--- src/rtl/uart_rx_pkg.sv ---
// Shared UART definitions: default bit timing, data width and RX state encodings.
package uart_rx_pkg;

    // 50 MHz system clock at 115200 baud
    localparam int CLK_PER_BIT_DEFAULT = 434;
    localparam int DATA_BITS           = 8;

    // Receiver state encodings, shared with the transmitter side
    typedef enum logic [2:0] {
        ST_IDLE    = 3'd0,
        ST_START   = 3'd1,
        ST_DATA    = 3'd2,
        ST_STOP    = 3'd3,
        ST_RECOVER = 3'd4
    } rx_state_t;

endpackage

--- src/rtl/uart_rx_sync_2ff.sv ---
// Two-flop synchronizer for a single asynchronous input, with a selectable
// reset value so an idle-high line does not look like activity after reset.
module sync_2ff #(
    parameter logic RESET_VALUE = 1'b1
) (
    input  logic clk,
    input  logic rst,
    input  logic d,
    output logic q
);

    logic meta;

    // Two-stage capture of the asynchronous input
    always_ff @(posedge clk or posedge rst) begin
        if (rst) begin
            meta <= RESET_VALUE;
            q    <= RESET_VALUE;
        end else begin
            meta <= d;
            q    <= meta;
        end
    end

endmodule

--- src/rtl/uart_rx.sv ---
// UART receiver, 8N1, LSB first. Single FSM with one cycle counter; each bit
// is sampled once at its centre (start bit checked at half a bit period).
module uart_rx
    import uart_rx_pkg::*;
#(
    parameter int CLK_PER_BIT = CLK_PER_BIT_DEFAULT
) (
    input  logic       clk,
    input  logic       rst,
    input  logic       rx_serial,
    output logic [7:0] rx_data,
    output logic       rx_valid,
    output logic       rx_active,
    output logic       rx_frame_err
);

    localparam int CW = $clog2(CLK_PER_BIT);
    localparam int IW = $clog2(DATA_BITS);

    localparam logic [CW-1:0] CNT_ZERO = CW'(0);
    localparam logic [CW-1:0] CNT_ONE  = CW'(1);
    localparam logic [CW-1:0] CNT_HALF = CW'((CLK_PER_BIT - 1) / 2);
    localparam logic [CW-1:0] CNT_LAST = CW'(CLK_PER_BIT - 1);
    localparam logic [IW-1:0] IDX_ZERO = IW'(0);
    localparam logic [IW-1:0] IDX_ONE  = IW'(1);
    localparam logic [IW-1:0] IDX_LAST = IW'(DATA_BITS - 1);

    logic                 rx_s;
    rx_state_t            state, state_nxt;
    logic [CW-1:0]        cnt, cnt_nxt;
    logic [IW-1:0]        bit_idx, bit_idx_nxt;
    logic [DATA_BITS-1:0] shift, shift_nxt;
    logic [7:0]           data_nxt;
    logic                 valid_nxt;
    logic                 ferr_nxt;
    logic                 active_nxt;

    sync_2ff #(
        .RESET_VALUE (1'b1)
    ) u_sync (
        .clk (clk),
        .rst (rst),
        .d   (rx_serial),
        .q   (rx_s)
    );

    // State, datapath and registered outputs
    always_ff @(posedge clk or posedge rst) begin
        if (rst) begin
            state        <= ST_IDLE;
            cnt          <= CNT_ZERO;
            bit_idx      <= IDX_ZERO;
            shift        <= 8'h00;
            rx_data      <= 8'h00;
            rx_valid     <= 1'b0;
            rx_frame_err <= 1'b0;
            rx_active    <= 1'b0;
        end else begin
            state        <= state_nxt;
            cnt          <= cnt_nxt;
            bit_idx      <= bit_idx_nxt;
            shift        <= shift_nxt;
            rx_data      <= data_nxt;
            rx_valid     <= valid_nxt;
            rx_frame_err <= ferr_nxt;
            rx_active    <= active_nxt;
        end
    end

    // Next-state, counter, shift register and output pulse decode
    always_comb begin
        state_nxt   = state;
        cnt_nxt     = cnt;
        bit_idx_nxt = bit_idx;
        shift_nxt   = shift;
        data_nxt    = rx_data;
        valid_nxt   = 1'b0;
        ferr_nxt    = 1'b0;

        case (state)
            ST_IDLE: begin
                cnt_nxt = CNT_ZERO;
                if (!rx_s) begin
                    state_nxt = ST_START;
                end else begin
                    state_nxt = ST_IDLE;
                end
            end

            ST_START: begin
                if (cnt == CNT_HALF) begin
                    cnt_nxt     = CNT_ZERO;
                    bit_idx_nxt = IDX_ZERO;
                    if (!rx_s) begin
                        state_nxt = ST_DATA;
                    end else begin
                        // Start bit did not survive to mid-bit: treat as a glitch
                        state_nxt = ST_IDLE;
                    end
                end else begin
                    cnt_nxt = cnt + CNT_ONE;
                end
            end

            ST_DATA: begin
                if (cnt == CNT_LAST) begin
                    cnt_nxt            = CNT_ZERO;
                    shift_nxt[bit_idx] = rx_s;
                    if (bit_idx == IDX_LAST) begin
                        bit_idx_nxt = IDX_ZERO;
                        state_nxt   = ST_STOP;
                    end else begin
                        bit_idx_nxt = bit_idx + IDX_ONE;
                    end
                end else begin
                    cnt_nxt = cnt + CNT_ONE;
                end
            end

            ST_STOP: begin
                // Leaving at mid-stop-bit leaves half a bit to catch a
                // back-to-back start edge
                if (cnt == CNT_LAST) begin
                    cnt_nxt = CNT_ZERO;
                    if (rx_s) begin
                        data_nxt  = shift;
                        valid_nxt = 1'b1;
                        state_nxt = ST_IDLE;
                    end else begin
                        ferr_nxt  = 1'b1;
                        state_nxt = ST_RECOVER;
                    end
                end else begin
                    cnt_nxt = cnt + CNT_ONE;
                end
            end

            ST_RECOVER: begin
                // A held-low (break) line must go high before a new frame
                cnt_nxt = CNT_ZERO;
                if (rx_s) begin
                    state_nxt = ST_IDLE;
                end else begin
                    state_nxt = ST_RECOVER;
                end
            end

            default: begin
                state_nxt   = ST_IDLE;
                cnt_nxt     = CNT_ZERO;
                bit_idx_nxt = IDX_ZERO;
            end
        endcase

        case (state_nxt)
            ST_START, ST_DATA, ST_STOP: active_nxt = 1'b1;
            default:                    active_nxt = 1'b0;
        endcase
    end

endmodule

--- config.mk ---
export PLATFORM = ihp-sg13g2
export DESIGN_NAME = uart_rx
export DESIGN_NICKNAME = d
export VERILOG_FILES = /design/src/rtl/uart_rx_pkg.sv /design/src/rtl/uart_rx_sync_2ff.sv /design/src/rtl/uart_rx.sv
export SDC_FILE = /design/constraint.sdc
export NUM_CORES = 1
export LEC_CHECK = 0
export BUFFER_PORTS_ARGS = -buffer_cell sg13g2_buf_1
export CORE_ASPECT_RATIO = 1.75
export CORE_MARGIN = 25
export CORE_UTILIZATION = 25
export CTS_CLUSTER_DIAMETER = 40
export DETAILED_ROUTE_END_ITERATION = 10
export HOLD_SLACK_MARGIN = 0.02
export REMOVE_ABC_BUFFERS = 1
export SYNTH_ARGS = -nofsm -noshare
export SYNTH_HDL_FRONTEND = slang
export SYNTH_SLANG_ARGS = --single-unit
--- constraint.sdc ---
create_clock -name clk -period 1.3 [get_ports clk]
set_clock_uncertainty 0.05 [all_clocks]
set_input_delay 0.26 -clock clk [delete_from_list [all_inputs] [get_ports clk]]
set_output_delay 0.26 -clock clk [all_outputs]
set_load 0.01 [all_outputs]
* After elaboration in Yosys (flattened, before gate mapping) *
Index checks and enable logic that the tools add are counted.
W data, S select, Z words.

word-level totals
  input bits = 3
  word-level logic and storage cells = 60
  output and inout port bits = 11
  flip-flop bits (word level) = 36

operators by class
  eq/ne operators = 12
  mux-type cells = 25
  bitwise operators = 1
  $lt $le $gt $ge = 2
  add/sub/neg operators = 2
  reductions and logical operators = 8

operators with widths
  operator               count
  $mux W3                8
  $mux W9                2
  $pmux W9 S2            1
  $pmux W3 S5            1
  $eq A3 B2 Y1 const B   4
  $add A9 B1 Y9 const B  1
  $eq A9 B8 Y1 const B   1
  $eq A9 B9 Y1 const B   1
  $mux W1                9
  $pmux W3 S3            1
  $bwmux W8              1
  $eq A3 B1 Y1 const B   2
  $eq A3 B3 Y1 const B   2
  $reduce_and A3 Y1      2
  $reduce_or A3 Y1       2
  $lt A3 B4 Y1 const B   1
  $ne A2 B2 Y1 const B   2
  $add A3 B1 Y3 const B  1
  $demux W1 S3           1
  $ge A3 B1 Y1 const B   1
  $logic_not A3 Y1       1
  $mux W2                1
  $reduce_and A2 Y1      1
  $reduce_or A2 Y1       1
  other kinds (2)        2

* Depth between registers and ports, before layout *
Gate-level depths: netlist (run 1).

  depth in word-level cells = 7
  depth in mapped cells = 6
  gate-level depth less buffers = 5

* Modules after synthesis *
From an unflattened synthesis (run 1), not the netlist that was laid out.

unflattened totals
  cell total of the unflattened synthesis = 160
  area, all modules = 3,086.2 µm²

by module, submodules not included
  module    sequential area each (µm²)  cells an instance  area an instance (µm²)  times used
  uart_rx   1,665.6                     155                2,966.5                 1
  sync_2ff  98.0                        5                  119.8                   1

* Worst setup path before layout (run 1) *
OpenSTA, ideal clock, no wires.

  path kind = flip-flop to flip-flop
  from = register cnt[4]
  to = register shift[7]
  arrival = 0.987 ns
  stages on the path, launching flop included = 6
  period minus slack after synthesis = 1.155 ns
  setup time = 0.118 ns
  buffers on the path = 0
  data required time = 1.132 ns
  slack = 0.145 ns
  cell sequence = dfrbpq_1 -> nor2b_2 -> and4_2 -> nand4_1 -> or2_1 -> mux2_1

on the way
  cells in the longest elaborated chain, start to end = 2

ends and longest elaborated chain
  item                         RTL line        RTL
  from (decl)                  uart_rx.sv:30   logic [CW-1:0] cnt, cnt_nxt;
  from (signal assigned)       uart_rx.sv:60   cnt <= cnt_nxt;
  $eq A9 B9 Y1                 uart_rx.sv:106  if (cnt == CNT_LAST) begin
  $reduce_and A2 Y1 (no line)  -
  to (signal assigned)         uart_rx.sv:62   shift <= shift_nxt;
  to (decl)                    uart_rx.sv:32   logic [DATA_BITS-1:0] shift, shift_nxt;

Every way passes these cells.
A chain may end at the register's enable or synchronous reset.

* Worst setup path in the final report (run 1) *
  from = register cnt[4]
  to = register bit_idx[1]

on the way
  cells in the longest elaborated chain, start to end = 3
  elaborated cells on any way between the ends = 5
  classes of those cells = eq/ne (4); reduce/logical (1)

ends and longest elaborated chain
  item                                                 RTL line                       RTL
  $eq A9 B9 Y1 / $eq A9 B8 Y1 (equally long branches)  uart_rx.sv:106, uart_rx.sv:91
  $ne A2 B2 Y1 (no line)                               -
  $reduce_and A3 Y1 (no line) *                        -
  to (signal assigned)                                 uart_rx.sv:61                  bit_idx <= bit_idx_nxt;
  to (decl)                                            uart_rx.sv:31                  logic [IW-1:0] bit_idx, bit_idx_nxt;

Every way passes the cells marked *; elsewhere a longest branch is shown, timed or not.

==> results of run 1 <==
-- cell type report --
class	instances	area share
Sequential cell	36	0.490
Multi-Input combinational cell	108	0.341
Timing Repair Buffer	44	0.0913
Clock buffer	9	0.0590
Inverter	8	0.0121
Clock inverter	4	0.00605
-- cell families (layout without fill, tap and decap cells) --
group | Yosys count | after routing | synth area share
DFF | 36 | 36 | 0.579
buffers and inverters | 10 | 65 | 0.0214
and+or+nand+nor | 73 | 73 | 0.229
AOI/OAI and AO/OA | 11 | 11 | 0.0375
xor gates and xnor gates | 8 | 8 | 0.0381
muxes | 16 | 16 | 0.0952
-- per-layer routing --
metal,wire (um),global-route usage
Metal5,0,0
Metal4,157,0
Metal3,1760,0.0369
Metal2,3020,0.0796
-- state kept, by name (all words and copies together) (netlist names) --
register and cells:
cnt 9, rx_data 8, shift 8, bit_idx 3, state 3, rx_active 1
rx_frame_err 1, rx_valid 1, u_sync.meta 1, u_sync.q 1
-- worst min path at each step --
stage	to	slack [ns]	depth (start not counted)
floorplan	u_sync.q	0.13	0
global placement	u_sync.q	0.13	0
detailed placement	u_sync.q	0.13	0
CTS	u_sync.q	0.14	0
global route	u_sync.meta	0.14	2
finish	u_sync.q	0.14	0
-- cells in the mapped netlist, types with 3 or more instances --
cell	n	area, um^2
a22oi_1	3	32.5
and2_1	5	45.4
dfrbpq_1	36	1760
inv_1	8	43.5
mux2_1	16	290
nand2_1	14	102
nand2b_1	5	45.4
nand3_1	8	72.6
nand4_1	4	43.5
nor2_1	15	109
nor2b_1	3	27.2
o21ai_1	5	45.4
xor2_1	6	87.1
-- worst register-to-register path: cells and delay by family (launching register included) --
family | cells | stage delay [ns]
compound gates | 1 | 0.10
buf+inv | 3 | 0.31
simple gates | 4 | 0.49
flops | 1 | 0.18
-- per-stage QoR --
| stage | util | cell area (um^2) | TNS, ns | instances |
|---|---|---|---|---|
| 2_1_floorplan | - | 3030 | -0.177 | 152 |
| 3_3_place_gp | 0.280 | 3330 | 0 | 192 |
| 3_5_place_dp | 0.280 | 3330 | 0 | 192 |
| 4_1_cts | 0.300 | 3560 | 0 | 205 |
| 5_1_grt | 0.303 | 3600 | -0.0216 | 209 |
| 6_report | 0.303 | 3600 | 0 | 209 |
-- power groups by stage --
stage                     Sequential [W]  Clock, W  Combinational [W]
after floorplan                  0.00171         0           0.000175
after CTS                        0.00170  0.000826           0.000257
after global placement           0.00171         0           0.000250
final                            0.00171  0.000807           0.000262
after global routing             0.00172  0.000872           0.000294
after detailed placement         0.00171         0           0.000254
-- timing repair --
item,CTS,global route
setup buffers,0,4
setup endpoints to repair,0,6
hold buffers,0,0
resized for setup,0,2
==> metrics.md, run 1 <==
| Metric | Value |
|---|---|
| Status | complete, no violations |
| Vias in the first global route | 1289 |
| CTS Sinks | 36 |
| Sequential Power Share | 0.615 |
| Req. time, crit path | 1.30 ns |
| Crit path buf inv count | 3 |
| Via/cell ratio | 6.19 |
| Most frequent CP cell | buf_1 |
| PwrDens | 771 nW/um^2 |
| Max IR drop VDD | 0.00335 V |
| Multi-input logic area | 1230 um^2 |
| Die X | 133 um |
| Fmax | 810 MHz |
| Final Hold Vio Count | 0 |
| Clk root buf | buf_8 |
| IO Port Bufs | 13 |
| Crit Path Category | reg2reg |
| Proportion of layout cells with a drive suffix above 1 | 0.0957 |
| Core box area | 11900 um^2 |
| Critical path endpoint category | flop |
| Post-synth cell types | 31 |
| Final period util | 0.950 |
| Max-fanout violation count | 0 |
| WL per Instance | 23.6 um |
| Max_slew headroom | 0.900 |
| # Max-Cap Violations | 0 |
| #FFs+latches synth | 36 |
| Global-route wire length before repair | 8.04 mm |
| GRT Overall Usage | 0.0280 |
| Yosys warnings | 1 |
| Worst R2R Start | cnt[4] |
| Setup crit start | cnt[4] |
| Avg Cell Area, Syn | 19.8 um^2 |
| Hold_ws | 0.141 ns |
| RR Endpoint | bit_idx[1] |
| Final wirelength | 4.94 mm |
| Die area | 26200 um^2 |
| Sw Ratio | 0.176 |
| CP Max Fanout | 4 |
| Sw Pwr | 0.000488 W |
| Remaining Overflow, GRT | 0 |
| Post-synth top flop | dfrbpq_1 |
| CP Cell Sequence | buf_1, nand2_2, nor4_2, buf_1, buf_1, nand3_1, and4_1, a21o_1 |
| Flop-to-flop setup slack | 0.06 ns |
| Register-to-Register Path Depth | 8 |
| I/O pin count | 14 |
| Std cell rows | 38 |
| DP HPWL | 3.87 mm |
| DR vias | 1294 |
| DRC | 0 |
| Initial DRC Count | 79 |
| Worst hold path class | reg2reg |
| Arr. time, crit path | 1.24 ns |
| Post-route minimum period | 1.24 ns |
| ANT nets after route | 0 |
| Layout area overhead | 18.0% |
| Clk buf depth | 2 |
| CTS tree | done |
| TritonRoute pass-1 iters | 4 |
| Setup-failing EPs final | 0 |
| Clock Latency Late Sink | 0.17 ns |
| Measured slew at the worst slew-check pin | 0.250 ns |
| Fraction of power consumed by the clock network | 0.291 |
| Initial antenna violation count | 0 |
| Tap Count | 0 |
| Crit path max-delay family | simple AND/OR/NAND/NOR gates |
| Capture point of the critical path | bit_idx[1] |
| Most common cell after layout, fill and taps aside | buf_1 |
| Mapped Area | 3050 um^2 |
| Initial Util | 0.257 |
| # fillers | 807 |
| Clock-pin slew on the worst setup and hold paths | 0.03 ns |
| Register area | 1760 um^2 |
| Final Max Tran Viols | 0 |
| Levels on crit path | 8 |
| PnR Total Power | 0.00278 W |
| Cells after Synth | 154 |
| RePlAce Congestion | 0.486 |
| Diode count | 0 |
| Hold_sp | u_sync.meta |
| Logic pwr share | 0.095 |
| Seq/Total Area, Yosys | 0.579 |
| Leakage | 527 nW |
| Worst setup SP type | flop |
| Crit-path max cell delay | 0.23 ns |
| Largest net degree at the start of global routing | 9 |
| Crit-path slowest cell | nor4_2 |
| Internal Pwr Total | 0.00229 W |
| Total CTS buffers | 9 |
| PnR worst setup slack | 0.0649 ns |
| Die H | 196 um |
| Layout net count | 210 |
| Commonest cells after routing, fill and taps aside | 42 x buf_1, 36 x dfrbpq_1, 16 x mux2_1 |
| Setup WS pre-CTS | 0.0320 ns |
| CTS H-Tree Depth | 3 |
Power figures use the tool's default switching activity.
==> run 2, diff against run 1 <==
- CORE_ASPECT_RATIO: 1.75 -> default
==> run 2 against run 1 <==
Against the previous run:
- design area shrank 3.6%
- clock power down 36%
- worst hold slack worse by 0.059 ns
- utilization fell by 0.54 points
- critical path depth fell by 2
- largest cell class unchanged
- count of clock-buffer cells in the layout stayed put
- sequential power about the same
- final cell count decreased by 4.8%
- combinational power down 5%
==> metrics.md, run 2 (synthesized netlist as in run 1, its figures left out) <==
| Metric | Value |
|---|---|
| Status | complete, no violations |
| PnR Total Power | 0.00246 W (-11%) |
| Commonest cells after routing, fill and taps aside | 36 x dfrbpq_1, 28 x buf_1, 16 x mux2_1 |
| TritonRoute pass-1 iters | 4 (unchanged) |
| DR vias | 1181 (-8.7%) |
| Fmax | 819 MHz (+1.1%) |
| Worst R2R Start | cnt[5] |
| Total CTS buffers | 9 (unchanged) |
| Crit Path Category | reg2reg |
| Top flop regs | cnt (9), rx_data (8), shift (8) |
| Worst hold path class | in2reg |
| GR Util Metal4 | 0 (unchanged) |
| Setup-failing EPs final | 0 (unchanged) |
| DRC | 0 (unchanged) |
| Measured slew at the worst slew-check pin | 0.256 ns (+0.00571 ns) |
| Std cell rows | 28 (-26%) |
| Core box area | 11600 um^2 (-1.9%) |
| Metal2 Use GR | 0.0629 (-0.0167) |
| Die H | 160 um (-18%) |
| Register-to-Register Path Depth | 6 (-2) |
| CP Max Fanout | 5 (+1) |
| PwrDens | 710 nW/um^2 (-8.0%) |
| Final period util | 0.939 (-0.0106) |
| Finished Core Util | 0.298 (-0.00536) |
| Initial DRC Count | 55 (-30%) |
| Die area | 25700 um^2 (-1.7%) |
| GR peak layer | Metal2 |
| CTS H-Tree Depth | 3 (unchanged) |
| Remaining Overflow, GRT | 0 (unchanged) |
| IO Port Bufs | 13 (unchanged) |
| Final Max Tran Viols | 0 (unchanged) |
| CTS Sinks | 36 (unchanged) |
| Leakage | 523 nW (-0.81%) |
| Worst setup SP type | flop |
| WL per Instance | 22.8 um (-3.6%) |
| Clock Latency Late Sink | 0.23 ns (+0.06 ns) |
| Critical path endpoint category | flop |
| Clock-pin slew on the worst setup and hold paths | 0.04 ns (about the same) |
| RR Endpoint | shift[7] |
| Largest Register | cnt |
| Final wirelength | 4.53 mm (-8.3%) |
| Cts hold-fix bufs | 0 (unchanged) |
| Hold_ws | 0.0824 ns (-0.0587 ns) |
| RePlAce Congestion | 0.483 (-0.76%) |
| Layout area overhead | 13.8% |
| Initial Util | 0.262 (+0.00497) |
| Req. time, crit path | 1.36 ns (+0.06 ns) |
| Flop-to-flop setup slack | 0.08 ns (about the same) |
| Hold path cells | 2 (+2) |
| CTS tree | done |
| Max reg flops | 9 (unchanged) |
| Tap Count | 0 (unchanged) |
| Clk root buf | buf_4 |
| Max-fanout violation count | 0 (unchanged) |
| Diode count | 0 (unchanged) |
| Arr. time, crit path | 1.28 ns (+0.04 ns) |
| ANT nets after route | 0 (unchanged) |
| Via/cell ratio | 5.93 (-4.1%) |
| GRT Overall Usage | 0.0265 (-0.00150) |
| GR Layer Usage Metal3 | 0.0448 (+0.00791) |
| DP HPWL | 3.49 mm (-9.7%) |
| Global-route wire length before repair | 7.44 mm (-7.4%) |
| Clk buf depth | 2 (unchanged) |
| Area after DPL | 3260 um^2 (-2.1%) |
| Max IR drop VDD | 0.00834 V (+150%) |
| Layout net count | 200 (-4.8%) |
| Initial antenna violation count | 0 (unchanged) |
| Hold_sp | rx_serial |
| Most common cell after layout, fill and taps aside | dfrbpq_1 |
| Post-route minimum period | 1.22 ns (-0.0138 ns) |
| Largest net degree at the start of global routing | 9 (unchanged) |
| I/O pin count | 14 (unchanged) |
| Final Hold Vio Count | 0 (unchanged) |
| # Max-Cap Violations | 0 (unchanged) |
| Design area | 3470 um^2 (-3.6%) |
| Vias in the first global route | 1213 (-5.9%) |
| Die X | 160 um (+20%) |
| Hold endpoint | u_sync.meta |
| Proportion of layout cells with a drive suffix above 1 | 0.116 (+0.0199) |
| Max_slew headroom | 0.898 (-0.00228) |
[run 2: critical path, stage by stage, from the launching register on]
cell and delay, ns:
dfrbpq_1 0.18, nor2b_2 0.11, and4_2 0.24, nand4_1 0.13
buf_4 0.11, or2_1 0.14, mux2_1 0.14
[run 2: per-stage QoR]
stage	setup TNS, ns	setup WS [ns]	std cells
after global routing	-0.0148	-0.0148	199
after global placement	0	0.0235	180
after floorplan	-0.177	-0.0221	152
after CTS	0	0.00321	193
after detailed placement	0	0.0250	180
final	0	0.0787	199
[run 2: final cells by class]
cell class              instances  area (um^2)
clock inverters                 4         21.8
fillers                       785         8170
repair buffers                 34          283
multi-input cells             108         1220
inverters                       8         43.5
flip-flops and latches         36         1760
clock buffers                   9          131
[run 2: worst max path at each step]
stage / from / to / slack [ns]
6_report: cnt[5] / shift[7] / 0.08
5_1_grt: cnt[7] / shift[7] / -0.01
4_1_cts: cnt[7] / shift[7] / 0.003
3_5_place_dp: cnt[7] / shift[7] / 0.03
3_3_place_gp: cnt[4] / shift[7] / 0.02
2_1_floorplan: cnt[4] / rx_data[0] / -0.02
[run 2: where the power goes]
group          total [W]  switching (W)  internal [W]
clock network   0.000515       0.000252      0.000262
registers        0.00170      0.0000688       0.00163
logic           0.000248       0.000117      0.000131
total            0.00246       0.000438       0.00202
[run 2: routing by layer]
metal / wire, um / up-vias / part of all wire
Metal2: 2410 / 511 / 0.53
Metal5: 0 / - / 0
Metal4: 105 / 0 / 0.023
Metal3: 2020 / 18 / 0.44
Metal1: - / 652 / -
[run 2: what timing repair did]
action,CTS,global route
endpoints found under the setup margin,0,19
setup buffers,0,6
gates resized for setup,0,1
==> run 3, diff against run 2 <==
- CAP_MARGIN: default -> 20
- SETUP_SLACK_MARGIN: default -> 0.4
==> run 3 against run 2 <==
Against the previous run:
- utilization up 1.8 points
- combinational power up 27%
- largest power group unchanged
- first-iteration DRC count down 16%
- worst hold slack better by 0.0026 ns
==> metrics.md, run 3 (synthesized netlist as in run 1, its figures left out) <==
| Metric | Value |
|---|---|
| Req. time, crit path | 1.36 ns (about the same) |
| CTS Sinks | 36 (unchanged) |
| Inst Count DP | 180 (unchanged) |
| CTS tree | done |
| Leakage | 511 nW (-2.1%) |
| # fillers | 786 (+0.13%) |
| Worst setup SP type | flop |
| Crit-path slowest cell | and4_2 |
| Largest Register | cnt |
| Worst R2R Start | cnt[4] |
| Crit path buf inv count | 1 (unchanged) |
| GRT Overall Usage | 0.0291 (+0.00263) |
| Tap Count | 0 (unchanged) |
| DR vias | 1269 (+7.5%) |
| Total CTS buffers | 9 (unchanged) |
| Sequential Power Share | 0.672 (-0.018) |
| Max_slew headroom | 0.909 (+0.0113) |
| Final Hold Vio Count | 0 (unchanged) |
| Max reg flops | 9 (unchanged) |
| Crit Path Category | reg2reg |
| Via/cell ratio | 5.82 (-1.9%) |
| Initial Util | 0.262 (unchanged) |
| Largest net degree at the start of global routing | 9 (unchanged) |
| TritonRoute pass-1 iters | 4 (unchanged) |
| Commonest cells after routing, fill and taps aside | 42 x buf_1, 31 x dfrbpq_1, 16 x mux2_1 |
| Critical path endpoint category | flop |
| Sw Pwr | 0.000461 W (+5.3%) |
| Flop-to-flop setup slack | 0.08 ns (about the same) |
| WL per Instance | 22.8 um (+0.27%) |
| Area after DPL | 3260 um^2 (unchanged) |
| Fraction of power consumed by the clock network | 0.203 (-0.006) |
| Top flop regs | cnt (9), rx_data (8), shift (8) |
| Clock-pin slew on the worst setup and hold paths | 0.04 ns (about the same) |
| Sw Ratio | 0.182 (+0.00440) |
| Status | complete, no violations |
| Diode count | 0 (unchanged) |
| ANT nets after route | 0 (unchanged) |
| Arr. time, crit path | 1.28 ns (about the same) |
| IO Port Bufs | 13 (unchanged) |
| Clock Latency Late Sink | 0.23 ns (about the same) |
| Max-fanout violation count | 0 (unchanged) |
| Layout area overhead | 20.5% |
| Cts hold-fix bufs | 0 (unchanged) |
| Setup-failing EPs final | 0 (unchanged) |
| Final Max Tran Viols | 0 (unchanged) |
| Post-route minimum period | 1.22 ns (-0.00429 ns) |
| Multi-input logic area | 1260 um^2 (+3.3%) |
| Proportion of layout cells with a drive suffix above 1 | 0.206 (+0.0908) |
| Std cell rows | 28 (unchanged) |
| Fin cells | 218 (+9.5%) |
| Design area | 3670 um^2 (+5.9%) |
| Core box area | 11600 um^2 (unchanged) |
| Initial DRC Count | 46 (-16%) |
| RR Endpoint | shift[7] |
| Initial antenna violation count | 0 (unchanged) |
| Register-to-Register Path Depth | 6 (unchanged) |
| Worst hold path class | in2reg |
| Hold_ws | 0.0850 ns (+0.00261 ns) |
| Hold_sp | rx_serial |
| Internal Pwr Total | 0.00207 W (+2.2%) |
| # Max-Cap Violations | 0 (unchanged) |
| Hold path cells | 2 (unchanged) |
| Finished Core Util | 0.316 (+0.0176) |
| Vias in the first global route | 1330 (+9.6%) |
| Die X | 160 um (unchanged) |
| PwrDens | 689 nW/um^2 (-2.9%) |
| Post-Route Setup TNS | 0 ns (unchanged) |
| Fmax | 822 MHz (+0.35%) |
| Most common cell after layout, fill and taps aside | buf_1 |
| I/O pin count | 14 (unchanged) |
| Layout net count | 219 (+9.5%) |
| Measured slew at the worst slew-check pin | 0.228 ns (-0.0284 ns) |
| RSZ-0062 raised after global routing | true |
| Logic pwr share | 0.125 (+0.024) |
| Hold endpoint | u_sync.meta |
| Crit-path max cell delay | 0.21 ns (-0.03 ns) |
| DP HPWL | 3.49 mm (unchanged) |
| CP Cell Sequence | nor2b_2, and4_2, nand4_1, buf_1, or2_1, mux2_1 |
| Final wirelength | 4.98 mm (+9.8%) |
| Max IR drop VDD | 0.00923 V (+11%) |
| RePlAce Congestion | 0.483 (unchanged) |
| Die H | 160 um (unchanged) |
| DRC | 0 (unchanged) |
| CP Max Fanout | 3 (-2) |
| Die area | 25700 um^2 (unchanged) |
| Crit path max-delay family | simple AND/OR/NAND/NOR gates |
| Clk root buf | buf_4 |
| Remaining Overflow, GRT | 0 (unchanged) |
| Register area | 1770 um^2 (+0.51%) |
| Final period util | 0.936 (-0.00330) |
| Global-route wire length before repair | 8.21 mm (+10%) |
| CTS H-Tree Depth | 3 (unchanged) |
| Clk buf depth | 2 (unchanged) |
-- run 3: cell types whose count changed in the layout (fill, tap and decap cells not counted), moves of 3 or more --
cell / delta
dfrbpq_1: -5
buf_2: +4
buf_1: +14
dfrbpq_2: +5
nor2_1: -3
nor2_2: +3
-- run 3: how the worst max path moves through the flow --
stage / startpoint / endpoint / cells past startpoint
CTS: cnt[4] / shift[1] / 6
global placement: cnt[4] / shift[7] / 5
global route: cnt[4] / state[0] / 7
detailed placement: cnt[7] / shift[7] / 5
floorplan: cnt[4] / rx_data[0] / 5
finish: cnt[4] / shift[7] / 6
-- run 3: power groups by stage --
stage / registers, W / clock network (W) / logic (W)
after global placement: 0.00171 / 0 / 0.000242
after CTS: 0.00170 / 0.000534 / 0.000305
final: 0.00170 / 0.000515 / 0.000315
after detailed placement: 0.00171 / 0 / 0.000247
after floorplan: 0.00171 / 0 / 0.000175
after global routing: 0.00171 / 0.000580 / 0.000354
-- run 3: layout make-up --
class | instances | area share
clock buffer | 9 | 0.0356
clock inverter | 4 | 0.00593
sequential | 36 | 0.483
inverter | 8 | 0.0128
timing repair buffer | 53 | 0.119
multi-input combinational | 108 | 0.344
-- run 3: routing by layer --
layer | routed length (um) | global-route usage | vias up
Metal1 | - | - | 690
Metal2 | 2710 | 0.0730 | 541
Metal3 | 2060 | 0.0458 | 38
Metal4 | 214 | 0.000522 | 0
Metal5 | 0 | 0 | -
-- run 3: what timing repair did --
action                     in CTS  in global routing
pin swaps                      24                  6
gates resized for setup        20                  3
setup buffers                  21                  4
cloned                          0                  0
setup endpoints to repair      33                 34
-- run 3: metrics by stage --
stage          power [W]  setup slack (ns)
2_1_floorplan    0.00189           -0.0221
3_3_place_gp     0.00195            0.0235
3_5_place_dp     0.00196            0.0250
4_1_cts          0.00254             0.146
5_1_grt          0.00264           0.00661
6_report         0.00253            0.0830
